==> config.mk <==
export PLATFORM = ihp-sg13g2
export DESIGN_NAME = gnr_sim_ctrl
export DESIGN_NICKNAME = d
export VERILOG_FILES = /design/src/rtl/gnr_sim_ctrl.sv
export SDC_FILE = /design/constraint.sdc
export NUM_CORES = 1
export LEC_CHECK = 0
export ABC_CLOCK_PERIOD_IN_PS = 4400
export BUFFER_PORTS_ARGS = -buffer_cell sg13g2_buf_1
export CORE_MARGIN = 35
export CORE_UTILIZATION = 58
export DETAILED_ROUTE_END_ITERATION = 12
export PLACE_DENSITY = 0.87
export SYNTH_ARGS = -nofsm -noshare
export SYNTH_HDL_FRONTEND = slang
export SYNTH_SLANG_ARGS = --single-unit
==> constraint.sdc <==
create_clock -name clk -period 4.4 [get_ports clk]
set_clock_uncertainty 0.15 [all_clocks]
set_input_delay 0.22 -clock clk [delete_from_list [all_inputs] [get_ports clk]]
set_output_delay 0.22 -clock clk [all_outputs]
set_load 0.01 [all_outputs]
==> src/rtl/gnr_sim_ctrl.sv <==
// Drives an array of GNR node cells: loads an initial vector and steps the network.
// After every step it samples both tap vectors and streams them out over a valid/ready port.
module gnr_sim_ctrl #(
    parameter int unsigned N_NODES       = 8,
    parameter int unsigned STEP_W        = 16,
    parameter int unsigned S0_PULSES     = 2,
    parameter bit          STOP_ON_FIXED = 1'b1
) (
    input  logic               clk,
    input  logic               rst_n,
    input  logic               start,
    input  logic [N_NODES-1:0] init_state,
    input  logic [STEP_W-1:0]  num_steps,
    output logic               reset_nos,
    output logic [N_NODES-1:0] init_vec,
    output logic               start_s0,
    output logic               start_s1,
    input  logic [N_NODES-1:0] apc_s0,
    input  logic [N_NODES-1:0] apc_s1,
    output logic               out_valid,
    input  logic               out_ready,
    output logic [N_NODES-1:0] out_s0,
    output logic [N_NODES-1:0] out_s1,
    output logic [STEP_W-1:0]  out_step,
    output logic               out_fixed,
    output logic               busy,
    output logic               done
);

    localparam int unsigned PC_W = (S0_PULSES > 1) ? $clog2(S0_PULSES) : 1;

    typedef enum logic [2:0] {
        IDLE, INIT, CAPTURE, EMIT, PH_S0, PH_S1, DONE
    } state_t;

    state_t             state, state_d;
    logic [STEP_W-1:0]  step, step_d;
    logic [STEP_W-1:0]  num_lat, num_lat_d;
    logic [PC_W-1:0]    pcnt, pcnt_d;
    logic [N_NODES-1:0] prev_s0, prev_s0_d, prev_s1, prev_s1_d;
    logic [N_NODES-1:0] init_vec_d, out_s0_d, out_s1_d;
    logic [STEP_W-1:0]  out_step_d;
    logic               out_valid_d, out_fixed_d;

    // Next-state and next-output logic
    always_comb begin
        state_d     = state;
        step_d      = step;
        num_lat_d   = num_lat;
        pcnt_d      = '0;
        prev_s0_d   = prev_s0;
        prev_s1_d   = prev_s1;
        init_vec_d  = '0;
        out_s0_d    = out_s0;
        out_s1_d    = out_s1;
        out_step_d  = out_step;
        out_valid_d = out_valid;
        out_fixed_d = out_fixed;

        unique case (state)
            IDLE: begin
                if (start) begin
                    num_lat_d  = num_steps;
                    init_vec_d = init_state;
                    step_d     = '0;
                    state_d    = INIT;
                end
            end
            INIT: state_d = CAPTURE;
            CAPTURE: begin
                out_s0_d    = apc_s0;
                out_s1_d    = apc_s1;
                out_step_d  = step;
                out_fixed_d = (step != '0) && (apc_s0 == prev_s0) && (apc_s1 == prev_s1);
                prev_s0_d   = apc_s0;
                prev_s1_d   = apc_s1;
                out_valid_d = 1'b1;
                state_d     = EMIT;
            end
            EMIT: begin
                // Terminal compare precedes increment so the step counter never wraps
                if (out_ready) begin
                    out_valid_d = 1'b0;
                    if ((step == num_lat) || (STOP_ON_FIXED && out_fixed)) begin
                        state_d = DONE;
                    end else begin
                        step_d  = step + STEP_W'(1);
                        state_d = PH_S0;
                    end
                end
            end
            PH_S0: begin
                if (pcnt == PC_W'(S0_PULSES - 1)) begin
                    state_d = PH_S1;
                end else begin
                    pcnt_d = pcnt + PC_W'(1);
                end
            end
            PH_S1:   state_d = CAPTURE;
            DONE:    state_d = IDLE;
            default: state_d = IDLE;
        endcase
    end

    // Strobes are registered from the next state so they coincide with that state
    always_ff @(posedge clk or negedge rst_n) begin
        if (!rst_n) begin
            state     <= IDLE;
            step      <= '0;
            num_lat   <= '0;
            pcnt      <= '0;
            prev_s0   <= '0;
            prev_s1   <= '0;
            reset_nos <= 1'b0;
            init_vec  <= '0;
            start_s0  <= 1'b0;
            start_s1  <= 1'b0;
            out_valid <= 1'b0;
            out_s0    <= '0;
            out_s1    <= '0;
            out_step  <= '0;
            out_fixed <= 1'b0;
            busy      <= 1'b0;
            done      <= 1'b0;
        end else begin
            state     <= state_d;
            step      <= step_d;
            num_lat   <= num_lat_d;
            pcnt      <= pcnt_d;
            prev_s0   <= prev_s0_d;
            prev_s1   <= prev_s1_d;
            reset_nos <= (state_d == INIT);
            init_vec  <= init_vec_d;
            start_s0  <= (state_d == PH_S0);
            start_s1  <= (state_d == PH_S1);
            out_valid <= out_valid_d;
            out_s0    <= out_s0_d;
            out_s1    <= out_s1_d;
            out_step  <= out_step_d;
            out_fixed <= out_fixed_d;
            busy      <= (state_d != IDLE);
            done      <= (state_d == DONE);
        end
    end

endmodule
# Yosys cells after proc, flatten, opt, wreduce, memory -nomap -nowiden

Index checks and enable logic that the tools add are counted.

Input bits: 44
Flip-flop bits (word level): 83
Memory bits (writable): 0
Memories: 0
Memory bits (read-only): 0
Logic and storage cells: 59
Output and inout bits: 47
Latch bits: 0

Bitwise operators: 0
Divide/modulo/power cells: 0
$mul: 0
Shift-type cells: 0
Equal/unequal tests: 15
Magnitude comparators: 0
$add $sub $neg: 2
Reductions and logical operators: 12
Mux-type cells: 15

Operator list:

| cell                                                                  | count |
|---|---|
| 16-bit 2-to-1 mux                                                     | 3 |
| 16-bit one-hot mux with 2 select lines                                | 1 |
| 16-bit by 1-bit adder with 16-bit output, second input constant       | 1 |
| 16-bit equality test                                                  | 1 |
| 8-bit equality test                                                   | 2 |
| 8-bit 2-to-1 mux                                                      | 2 |
| 16-bit nonzero test                                                   | 1 |
| 3-bit equality test, second input constant                            | 5 |
| 3-bit one-hot mux with 5 select lines                                 | 1 |
| 3-bit 2-to-1 mux                                                      | 3 |
| 3-bit by 1-bit equality test with 1-bit output, second input constant | 2 |
| 3-bit by 2-bit equality test with 1-bit output, second input constant | 2 |
| 2-bit inequality test, second input constant                          | 3 |
| 2-bit AND reduction                                                   | 2 |
| 4-bit AND reduction                                                   | 1 |
| 2-bit nonzero test                                                    | 2 |
| 3-bit logical NOT                                                     | 1 |
| 1-bit 2-to-1 mux                                                      | 3 |
| 3-bit nonzero test                                                    | 1 |
| 1-bit logical AND                                                     | 2 |
| 2-bit 2-to-1 mux                                                      | 1 |
| 1-bit one-hot mux with 2 select lines                                 | 1 |
| 2-bit OR reduction                                                    | 1 |
| 1-bit adder, second input constant                                    | 1 |
| 1-bit logical OR                                                      | 1 |

# Longest topological paths before layout

Gate-level depths: netlist of the first run.

Word-level depth: 6
Gate-level depth with buffers: 8
Depth with buffers taken out: 6

# Least setup slack after synthesis of the first run

No wires, ideal clock.

Path kind: reg-to-reg
Start: register step[4]
End: register step[15]
Setup slack: 3023 ps
Required time: 4128 ps
Arrival: 1105 ps
Period minus slack after synthesis: 1377 ps
Buffers on the path: 0
Cell stages (with the launch flop): 7
Path through: dfrbpq_1 > xnor2_1 > nand4_1 > nor4_2 > a221oi_1 > nand4_1 > mux2_1

Longest elaborated chain between the ends: 4
Elaborated cells between the ends (all ways): 8
Those cells by class: 1 x add/sub; 2 x eq/ne; 3 x mux; 2 x reduce/logical

RTL lines:

| item                                                                             | RTL line | source |
|---|---|---|
| start, declared                                                                  | 37       | `logic [STEP_W-1:0] step, step_d;` |
| start signal, assigned                                                           | 127      | `step <= step_d;` |
| 16-bit by 1-bit adder with 16-bit output or 16-bit equality test (tied branches) | 87, 84   |  |
| 16-bit 2-to-1 mux or 1-bit logical OR (tied branches)                            | 84       | `if ((step == num_lat) \|\| (STOP_ON_FIXED && out_fixed)) begin` |
| 16-bit 2-to-1 mux or 2-bit inequality test (tied branches)                       | --       |  |
| 16-bit one-hot mux with 2 select lines or 4-bit AND reduction (tied branches)    | --       |  |

Parallel ways exist; a longest one is shown, timed or not. The select of a mux whose other input is x is not followed.
A chain may end at the register's enable or synchronous reset.

# Final worst setup path of the first run

Start: register state[1]
End: register init_vec[5]

Longest elaborated chain between the ends: 2

RTL lines:

| item                   | RTL line | source |
|---|---|---|
| start, declared        | 36       | `state_t state, state_d;` |
| start signal, assigned | 126      | `state <= state_d;` |
| 3-bit logical NOT      | 60       | `unique case (state)` |
| 8-bit 2-to-1 mux       | 60       |  |
| net init_vec_d[5]      | 41       | `logic [N_NODES-1:0] init_vec_d, out_s0_d, out_s1_d;` |
| end signal, assigned   | 133      | `init_vec <= init_vec_d;` |
| end, declared          | 15       | `output logic [N_NODES-1:0] init_vec,` |

The timed path passes the listed nets, and every way through them passes these cells.

==> flow_summary_export.csv, run 1 <==
group,metric,value,unit
status,status,"finished, violations left",
status,violations,"fanout limit",
worst_setup_path,start_kind,"flop",
grt,grt_usage,6.110,%
floorplanning,fp-row-count,27,
worst_setup_path,crit_buf_inv,3,
sta,drv_fanout,1,
synth,synth-seq-cells,83,
run,cap_violations,0,
floorplanning,dieArea,0.03175,mm^2
grt,overflow,0,
floorplanning,io_pins,91,
clocking,tritoncts,"done",
worst_setup_path,reg2reg_slack,2.65,ns
sta,setup_viol,0,
worst_setup_path,crit_arrival,1.81,ns
worst_setup_path,cp_max_fo,8,
worst_setup_path,cp_top_family,"buffers and inverters",
worst_setup_path,required,4.46,ns
grt,grt_max_degree,17,
placement,place_hpwl,11060,um
worst_setup_path,critPathLaunch,"state[1]",
worst_setup_path,r2r_cells,7,
worst_setup_path,critPathSlowestCell,"dfrbpq_1",
worst_setup_path,cpPeakStageDelay,0.24,ns
synth,synth_cell_types,29,
worst_setup_path,critPathMostFrequentCell,"buf_1",
worst_setup_path,end_kind,"flop",
worst_setup_path,r2r_start,"state[1]",
clocking,clockRootBuffer,"buf_4",
clocking,clockBufferDepth,2,
layout,antenna_cells,0,
clocking,clkTransAtPathRegs,0.03,ns
sta,worst_slew_pin_slew,0.4220,ns
hold_path,min_path_type,"in2reg",
sta,timing.fmax,0.5727,GHz
floorplanning,initial_core_util,61.60,%
worst_setup_path,cp-endpoint,"init_vec[5]",
route,routedWlPerCell,29.95,um
route,first_pass_iters,4,
synth,yosysSeqAreaShare,59.89,%
synth,synth_area,0.006789,mm^2
synth,avgSynthCellArea,22.56,um^2
worst_setup_path,r2r_end,"init_vec[5]",
hold_path,hold_path_depth,3,
synth,syn_nets,345,
grt,grt_pass1_wl,21560,um
synth,ys.flop_type,"dfrbpq_1",
clocking,hold_buffers,42,
clocking,cts.sink_count,83,
route,antenna_left,0,
route,drt-total-wl,14320,um
sta,min_period,1.746,ns
grt,antenna_found_initial,0,
route,vias_per_cell,5.944,
layout,area_delta_synth_final,27.66,%
placement,placed_area,0.007519,mm^2
synth,synth_area_leaders,"dfrbpq_1 60%, mux2_1 14%, xnor2_1 8.1%, nand4_1 2.2%, nor4_1 2.1%",
layout,fillers,414,
grt,grt_pass1_vias,3025,
sta,hold_viol_final,0,
layout,nNetsFinal,511,
synth,ys.warnings.count,1,
power_and_ir_drop,p_leak,215.2,nW
route,drt_iter0_markers,133,
worst_setup_path,worst-setup-path-type,"reg2reg",
clocking,htree_levels,4,
worst_setup_path,critical_path_cell_count,7,
power_and_ir_drop,ir_drop,3023,uV
sta,post-route-period-util,39.69,%
sta,maxSlewViolCount,0,
synth,yosys.area.top_type,"dfrbpq_1",
sta,rsz0062_at_grt,"no",
layout,layout-drive-gt1-share,4.184,%
sta,finalSetupTns,0,ns
clocking,numCtsBuffers,17,
clocking,clock_latency,0.33,ns
sta,hold-worst-slack,0.02774,ns
clocking,cts.repair.resized,0,
placement,gp_congestion,0.5320,
synth,synthCells,301,
power_and_ir_drop,cellPowerDensity,296.6,mW/mm^2
floorplanning,die_h,178.2,um
layout,finish.instance_area,0.008667,mm^2
placement,io_buffers,90,
route,vias,2841,
floorplanning,nWellTaps,0,
worst_setup_path,crit_chain,"nor2_2 -> nand2_1 -> nor2_1 -> buf_1 -> buf_1 -> buf_1 -> and2_1",
route,drc_errors,0,
floorplanning,dieWidth,178.2,um
sta,slew-limit-headroom,83.17,%
clocking,cts_setup_buffers,0,
synth,synth_top_area_share,59.89,%
floorplanning,coreArea,0.01102,mm^2
## state kept, by name, indices dropped and copies added (netlist names)
register   flops
reset_nos      1
state          3
step          16
out_step      16
prev_s0        8
start_s0       1
out_fixed      1
init_vec       8
done           1
busy           1
prev_s1        8
out_valid      1
pcnt           1
num_lat       16
start_s1       1
## layer usage
layer / track usage [%] / wire length (um) / vias to the layer above / part of all wire, %
Metal5: 0 / 6 / - / 0.042
Metal4: 0 / 257 / 3 / 1.8
Metal3: 9.803 / 6303 / 61 / 44
Metal2: 15.19 / 7750 / 1319 / 54
Metal1: - / - / 1458 / -
## final cells by class
cell class / instances / area (um^2) / share of cell area, %
timing repair buffer: 160 / 1542 / 17.79
inverter: 7 / 38.10 / 0.4396
sequential: 83 / 4066 / 46.91
multi-input combinational: 198 / 2558 / 29.52
clock inverter: 13 / 70.76 / 0.8164
clock buffer: 17 / 391.9 / 4.522
## worst min path at each step
stage / from / slack (ns) / endpoint
6_report: out_ready / 0.03 / out_valid
4_1_cts: out_ready / 0.01 / out_valid
3_3_place_gp: pcnt / 0.10 / pcnt
3_5_place_dp: pcnt / 0.10 / pcnt
2_1_floorplan: pcnt / 0.09 / pcnt
5_1_grt: out_ready / 0.02 / out_valid
## tightest hold or removal path: cells and delay by family
kind / cells / cell delay [ns]
buf+inv: 1 / 0.09
compound gates: 1 / 0.09
simple gates: 1 / 0.04
## synth_stat cells, drive strengths merged, types with 3 or more instances
cell and count:
dfrbpq 83, mux2 53, and3 3, xnor2 38, nand3 5, buf 13
nand2 11, and2 10, xor2 4, inv 7, nand2b 3, nor2b 10
nor3 4, nor2 18, nor4 14, nand4 14
## layout by cell type, fill, tap and decap left out, types with 11 or more instances in the layout
cell / instances
nor2_1: 17
mux2_1: 53
nor4_1: 13
buf_1: 118
nand2_1: 11
nand4_1: 14
buf_8: 16
dlygate4sd3_1: 42
xnor2_1: 38
inv_1: 20
dfrbpq_1: 83
## logic make-up (layout without fill, tap and decap cells)
group / Yosys count / count (layout) / synth area share (%)
mux: 53 / 53 / 14.16
xor+xnor: 42 / 42 / 8.979
buf+inv: 20 / 197 / 2.432
simple gates: 95 / 95 / 13.20
flops: 83 / 83 / 59.89
compound gates: 8 / 8 / 1.335
## per-stage QoR
step                setup slack (ns)  util [%]  total power, W  instances
global route                   2.502     78.63        0.002690        478
CTS                            2.638     78.63        0.002584        478
detailed placement             2.643     68.21        0.002084        406
global placement               2.737     68.21        0.002063        406
finish                         2.654     78.63        0.002571        478
floorplan                      3.023         -        0.001884        301
## report_power, final
| group | internal [W] | switching [W] |
|---|---|---|
| registers | 0.00134 | 0.000126 |
| logic | 0.000347 | 0.000279 |
| clock network | 0.000283 | 0.000192 |
| total | 0.00197 | 0.000596 |
(Power assumes the default switching activity.)
==> inputs of run 2 (changes only) <==
- ABC_CLOCK_PERIOD_IN_PS: 4400 -> 1400
- CORE_UTILIZATION: 58 -> 49
- PLACE_DENSITY: 0.87 -> 0.78
- clock period: 4.4 -> 1.4 ns (I/O delays scaled with it)
==> run 2 against run 1 <==
Net effect:
- combinational power rose to 3.8 times the previous value
- largest cell class unchanged
- the flow finishes with violations (fanout limit, setup timing)
- critical path type unchanged
- register-to-register slack worse by 2.7 ns
- critical path depth rose by 1
- critical endpoint is now step[12]
==> flow_summary_export.csv, run 2 (synthesis results as in run 1) <==
group,metric,value,unit
route,drt-total-wl,15820,um
sta,hold_viol_final,0,
route,routedWlPerCell,29.52,um
grt,grt_usage,5.915,%
floorplanning,dieWidth,187.7,um
route,vias_per_cell,5.746,
layout,top_regs,"num_lat: 16 flops, out_step: 16 flops, step: 16 flops",
route,drt_iter0_markers,132,
layout,final_cells,536,
worst_setup_path,cp_top_family,"simple AND/OR/NAND/NOR gates",
clocking,htree_levels,4,
sta,slew-limit-headroom,90.40,%
floorplanning,fp-row-count,30,
worst_setup_path,critPathSlowestCell,"dfrbpq_2",
grt,grt_pass1_vias,3229,
clocking,clockRootBuffer,"buf_4",
worst_setup_path,crit_chain,"xnor2_1 -> nand4_1 -> nor4_2 -> buf_2 -> buf_1 -> nor4_2 -> xnor2_1 -> nor2b_1",
sta,finalWorstSetupSlack,-0.04622,ns
layout,layout_common_cells,"154 x buf_1, 63 x dfrbpq_1, 53 x mux2_1",
sta,min_period,1.446,ns
layout,layout-drive-gt1-share,13.06,%
floorplanning,initial_core_util,50.91,%
placement,place_hpwl,12160,um
worst_setup_path,crit_buf_inv,2,
worst_setup_path,cpPeakStageDelay,0.21,ns
worst_setup_path,worst-setup-path-type,"reg2reg",
run,cap_violations,0,
clocking,clkTransAtPathRegs,0.04,ns
placement,dp_cells,456,
hold_path,min_path_type,"in2reg",
sta,setup_viol,14,
placement,io_buffers,90,
clocking,cts.sink_count,83,
floorplanning,nWellTaps,0,
grt,grt_pass1_wl,23460,um
worst_setup_path,required,1.46,ns
layout,final_common_cell,"buf_1",
sta,maxSlewViolCount,0,
power_and_ir_drop,cellPowerDensity,904.8,mW/mm^2
sta,drv_fanout,1,
floorplanning,die_h,187.7,um
worst_setup_path,end_kind,"flop",
clocking,tritoncts,"done",
sta,post-route-period-util,103.3,%
route,first_pass_iters,4,
worst_setup_path,crit_arrival,1.50,ns
clocking,clockBufferDepth,2,
floorplanning,coreArea,0.01334,mm^2
layout,area_delta_synth_final,37.97,%
sta,rsz0062_at_grt,"yes",
power_and_ir_drop,ir_drop,16910,uV
status,status,"finished, violations left",
floorplanning,io_pins,91,
layout,fillers,584,
route,vias,3080,
layout,nNetsFinal,569,
grt,grt_max_degree,17,
grt,antenna_found_initial,0,
placement,gp_congestion,0.5438,
layout,antenna_cells,0,
floorplanning,dieArea,0.03524,mm^2
route,antenna_left,0,
power_and_ir_drop,p_leak,320.8,nW
route,drc_errors,0,
worst_setup_path,cp_max_fo,5,
placement,place_ws,-0.09194,ns
status,violations,"fanout limit, setup timing",
clocking,clock_latency,0.33,ns
sta,worst_slew_pin_slew,0.2406,ns
grt,overflow,0,
clocking,numCtsBuffers,17,
worst_setup_path,start_kind,"flop",
sta,timing.fmax,0.6915,GHz
-- run 2: worst register-to-register path, stage delays in order, from the launching register on --
cell and delay, ns:
dfrbpq_2 0.21, xnor2_1 0.10, nand4_1 0.19, nor4_2 0.16, buf_2 0.16, buf_1 0.09, nor4_2 0.05, xnor2_1 0.09
nor2b_1 0.12
-- run 2: worst paths after layout --
| check | start | end | slack, ns | depth (start not counted) |
|---|---|---|---|---|
| setup / recovery | step[8] | step[12] | -0.05 | 8 |
| hold / removal | init_state[6] | init_vec[6] | 0.10 | 3 |
| setup reg to reg | step[8] | step[12] | -0.05 | 8 |
| hold reg to reg | pcnt | pcnt | 0.14 | 1 |
| max in group asynchronous | rst_n | prev_s1[0] | 0.45 | 4 |
| min in group asynchronous | rst_n | step[6] | 0.30 | 2 |
-- run 2: final cells by class --
class	instances	area, um^2	area share, %
multi-input cells	198	2625	28.03
clock buffers	17	391.9	4.184
clock inverters	13	70.76	0.7554
inverters	7	38.10	0.4067
flip-flops and latches	83	4102	43.79
repair buffers	218	2139	22.84
-- run 2: where the power goes --
| group | switching (W) | total (W) | internal (W) |
|---|---|---|---|
| registers | 0.000341 | 0.00461 | 0.00426 |
| logic | 0.00103 | 0.00237 | 0.00133 |
| clock network | 0.000615 | 0.00150 | 0.000888 |
| total | 0.00199 | 0.00848 | 0.00649 |
-- run 2: layer usage --
layer | part of all wire, % | vias to the layer above | GRT usage (%) | wire (um)
Metal1 | - | 1584 | - | -
Metal2 | 52 | 1432 | 14.41 | 8275
Metal3 | 45 | 64 | 9.724 | 7131
Metal4 | 2.6 | 0 | 0 | 414
Metal5 | 0 | - | 0 | 0
-- run 2: what timing repair did --
item | 4_1_cts | 5_1_grt
setup endpoints to repair | 14 | 29
hold buffers | 43 | 0
pin swaps | 9 | 16
resized for setup | 13 | 19
hold endpoints to repair | 47 | 0
setup buffers | 6 | 2
-- run 2: metrics by stage --
| step | setup TNS (ns) | instance area [um^2] | power [W] | util (%) | hold slack (ns) |
|---|---|---|---|---|---|
| 6_report | -0.3311 | 9368 | 0.008476 | 70.24 | 0.1045 |
| 5_1_grt | -1.334 | 9368 | 0.008851 | 70.24 | 0.08297 |
| 4_1_cts | -0.2275 | 9302 | 0.008462 | 69.76 | 0.09005 |
| 3_5_place_dp | -0.8482 | 8016 | 0.006846 | 60.11 | 0.06592 |
| 3_3_place_gp | -0.1555 | 8016 | 0.006757 | 60.11 | 0.06612 |
| 2_1_floorplan | 0 | 6789 | 0.005920 | - | 0.006538 |
==> inputs of run 3 (changes only) <==
- RECOVER_POWER: unset -> 100
==> run 3 against run 2 <==
Net effect:
- the run still ends with fanout limit, setup timing unresolved
- global-route usage unchanged
- wire length down 0.21%
- sequential cell count unchanged
- clock-buffer cell count unchanged
- fmax up 0.18%
- die area unchanged
- highest routed layer unchanged
- critical endpoint is now step[10]
- register-to-register slack about the same
- sequential power about the same
- hold slack better by 0.00051 ns
==> flow_summary_export.csv, run 3 (synthesis results as in run 1) <==
group,metric,value,unit
worst_setup_path,critPathSlowestCell,"dfrbpq_1",
worst_setup_path,required,1.46,ns
run,cap_violations,0,
floorplanning,nWellTaps,0,
clocking,htree_levels,4,
layout,top_regs,"num_lat: 16 flops, out_step: 16 flops, step: 16 flops",
clocking,clock_latency,0.33,ns
route,drt_iter0_markers,119,
worst_setup_path,crit_chain,"nor2b_1 -> nand2b_1 -> nand2b_1 -> buf_4 -> nor4_1 -> xor2_1 -> nor2b_1",
sta,timing.fmax,0.6927,GHz
hold_path,min_path_type,"in2reg",
placement,io_buffers,90,
floorplanning,fp-row-count,30,
sta,maxSlewViolCount,0,
sta,worst_slew_pin_slew,0.2393,ns
worst_setup_path,cpPeakStageDelay,0.24,ns
power_and_ir_drop,cellPowerDensity,904.8,mW/mm^2
route,wl_metal4,515,um
worst_setup_path,cp_top_family,"simple AND/OR/NAND/NOR gates",
layout,layout_common_cells,"160 x buf_1, 63 x dfrbpq_1, 53 x mux2_1",
route,dr_wl_metal3,7114,um
grt,grt_usage,5.915,%
power_and_ir_drop,ir_drop,16930,uV
sta,setup_viol,11,
sta,slew-limit-headroom,90.46,%
clocking,clkTransAtPathRegs,0.04,ns
power_and_ir_drop,p_leak,322.3,nW
layout,area_delta_synth_final,36.91,%
floorplanning,die_h,187.7,um
placement,gp_congestion,0.5438,
worst_setup_path,crit_arrival,1.50,ns
route,drc_errors,0,
sta,rsz0062_at_grt,"yes",
layout,final_common_cell,"buf_1",
route,first_pass_iters,4,
layout,nNetsFinal,569,
worst_setup_path,start_kind,"flop",
route,vias_per_cell,5.759,
placement,place_hpwl,12160,um
clocking,clockBufferDepth,2,
floorplanning,io_pins,91,
worst_setup_path,end_kind,"flop",
floorplanning,coreArea,0.01334,mm^2
placement,place_ws,-0.09194,ns
status,violations,"fanout limit, setup timing",
floorplanning,dieWidth,187.7,um
sta,min_period,1.444,ns
clocking,cts.sink_count,83,
floorplanning,initial_core_util,50.91,%
grt,antenna_found_initial,0,
grt,grt_pass1_wl,23460,um
sta,drv_fanout,1,
clocking,numCtsBuffers,17,
sta,finalSetupTns,-0.2058,ns
route,vias,3087,
worst_setup_path,worst-setup-path-type,"reg2reg",
layout,antenna_cells,0,
clocking,clockRootBuffer,"buf_4",
route,drt-metal2-wl,8157,um
grt,grt_max_degree,17,
route,antenna_left,0,
grt,overflow,0,
sta,finalWorstSetupSlack,-0.04368,ns
status,status,"finished, violations left",
floorplanning,dieArea,0.03524,mm^2
sta,hold_viol_final,0,
layout,layout-drive-gt1-share,11.38,%
grt,grt_pass1_vias,3229,
sta,post-route-period-util,103.1,%
route,drt-total-wl,15790,um
worst_setup_path,cp_max_fo,5,
placement,placed_area,0.008016,mm^2
layout,finish.instance_area,0.009295,mm^2
clocking,tritoncts,"done",
route,routedWlPerCell,29.45,um
worst_setup_path,crit_buf_inv,1,
sta,hold-worst-slack,0.1050,ns
[run 3: cell type report]
type,count,area [um^2]
fill,593,4041
sequential,83,4102
timing repair buffer,218,2079
multi-input combinational,198,2613
inverter,7,38.10
clock inverter,13,70.76
clock buffer,17,391.9
[run 3: worst register-to-register path: cells and delay by family (launching register included)]
family        cells  stage delay, ns
flops             1            0.24
xor+xnor          1            0.14
simple gates      5            0.69
buf+inv           1            0.10
[run 3: final timing paths]
check                              startpoint     endpoint  slack (ns)  cells after the start
worst min register to register           pcnt         pcnt        0.13                      1
min in group asynchronous               rst_n      step[6]        0.28                      2
max in group asynchronous               rst_n   num_lat[0]        0.29                      4
worst max register to register       state[1]     step[10]       -0.04                      7
worst max-delay path                 state[1]     step[10]       -0.04                      7
worst min-delay path            init_state[0]  init_vec[0]        0.10                      3
[run 3: power by group]
| group | internal [W] | switching, W |
|---|---|---|
| Combinational | 0.00129 | 0.00102 |
| Sequential | 0.00426 | 0.000338 |
| Clock | 0.000888 | 0.000611 |
[run 3: layer usage]
metal	up-vias	GRT usage [%]	part of all wire (%)
Metal4	0	0	3.3
Metal5	-	0	0
Metal1	1584	-	-
Metal3	79	9.724	45
Metal2	1424	14.41	52
[run 3: through the flow]
step           power (W)  instances  utilization [%]
6_report        0.008411        536            69.70
3_3_place_gp    0.006757        456            60.11
3_5_place_dp    0.006846        456            60.11
4_1_cts         0.008462        535            69.76
5_1_grt         0.008792        536            69.70
2_1_floorplan   0.005920        301                -
[run 3: repair_timing]
action	CTS	global route
hold buffers	43	0
endpoints found under the setup margin	14	29
setup buffers	6	2
gates resized for setup	13	19
endpoints found under the hold margin	47	0
pin swaps	9	16
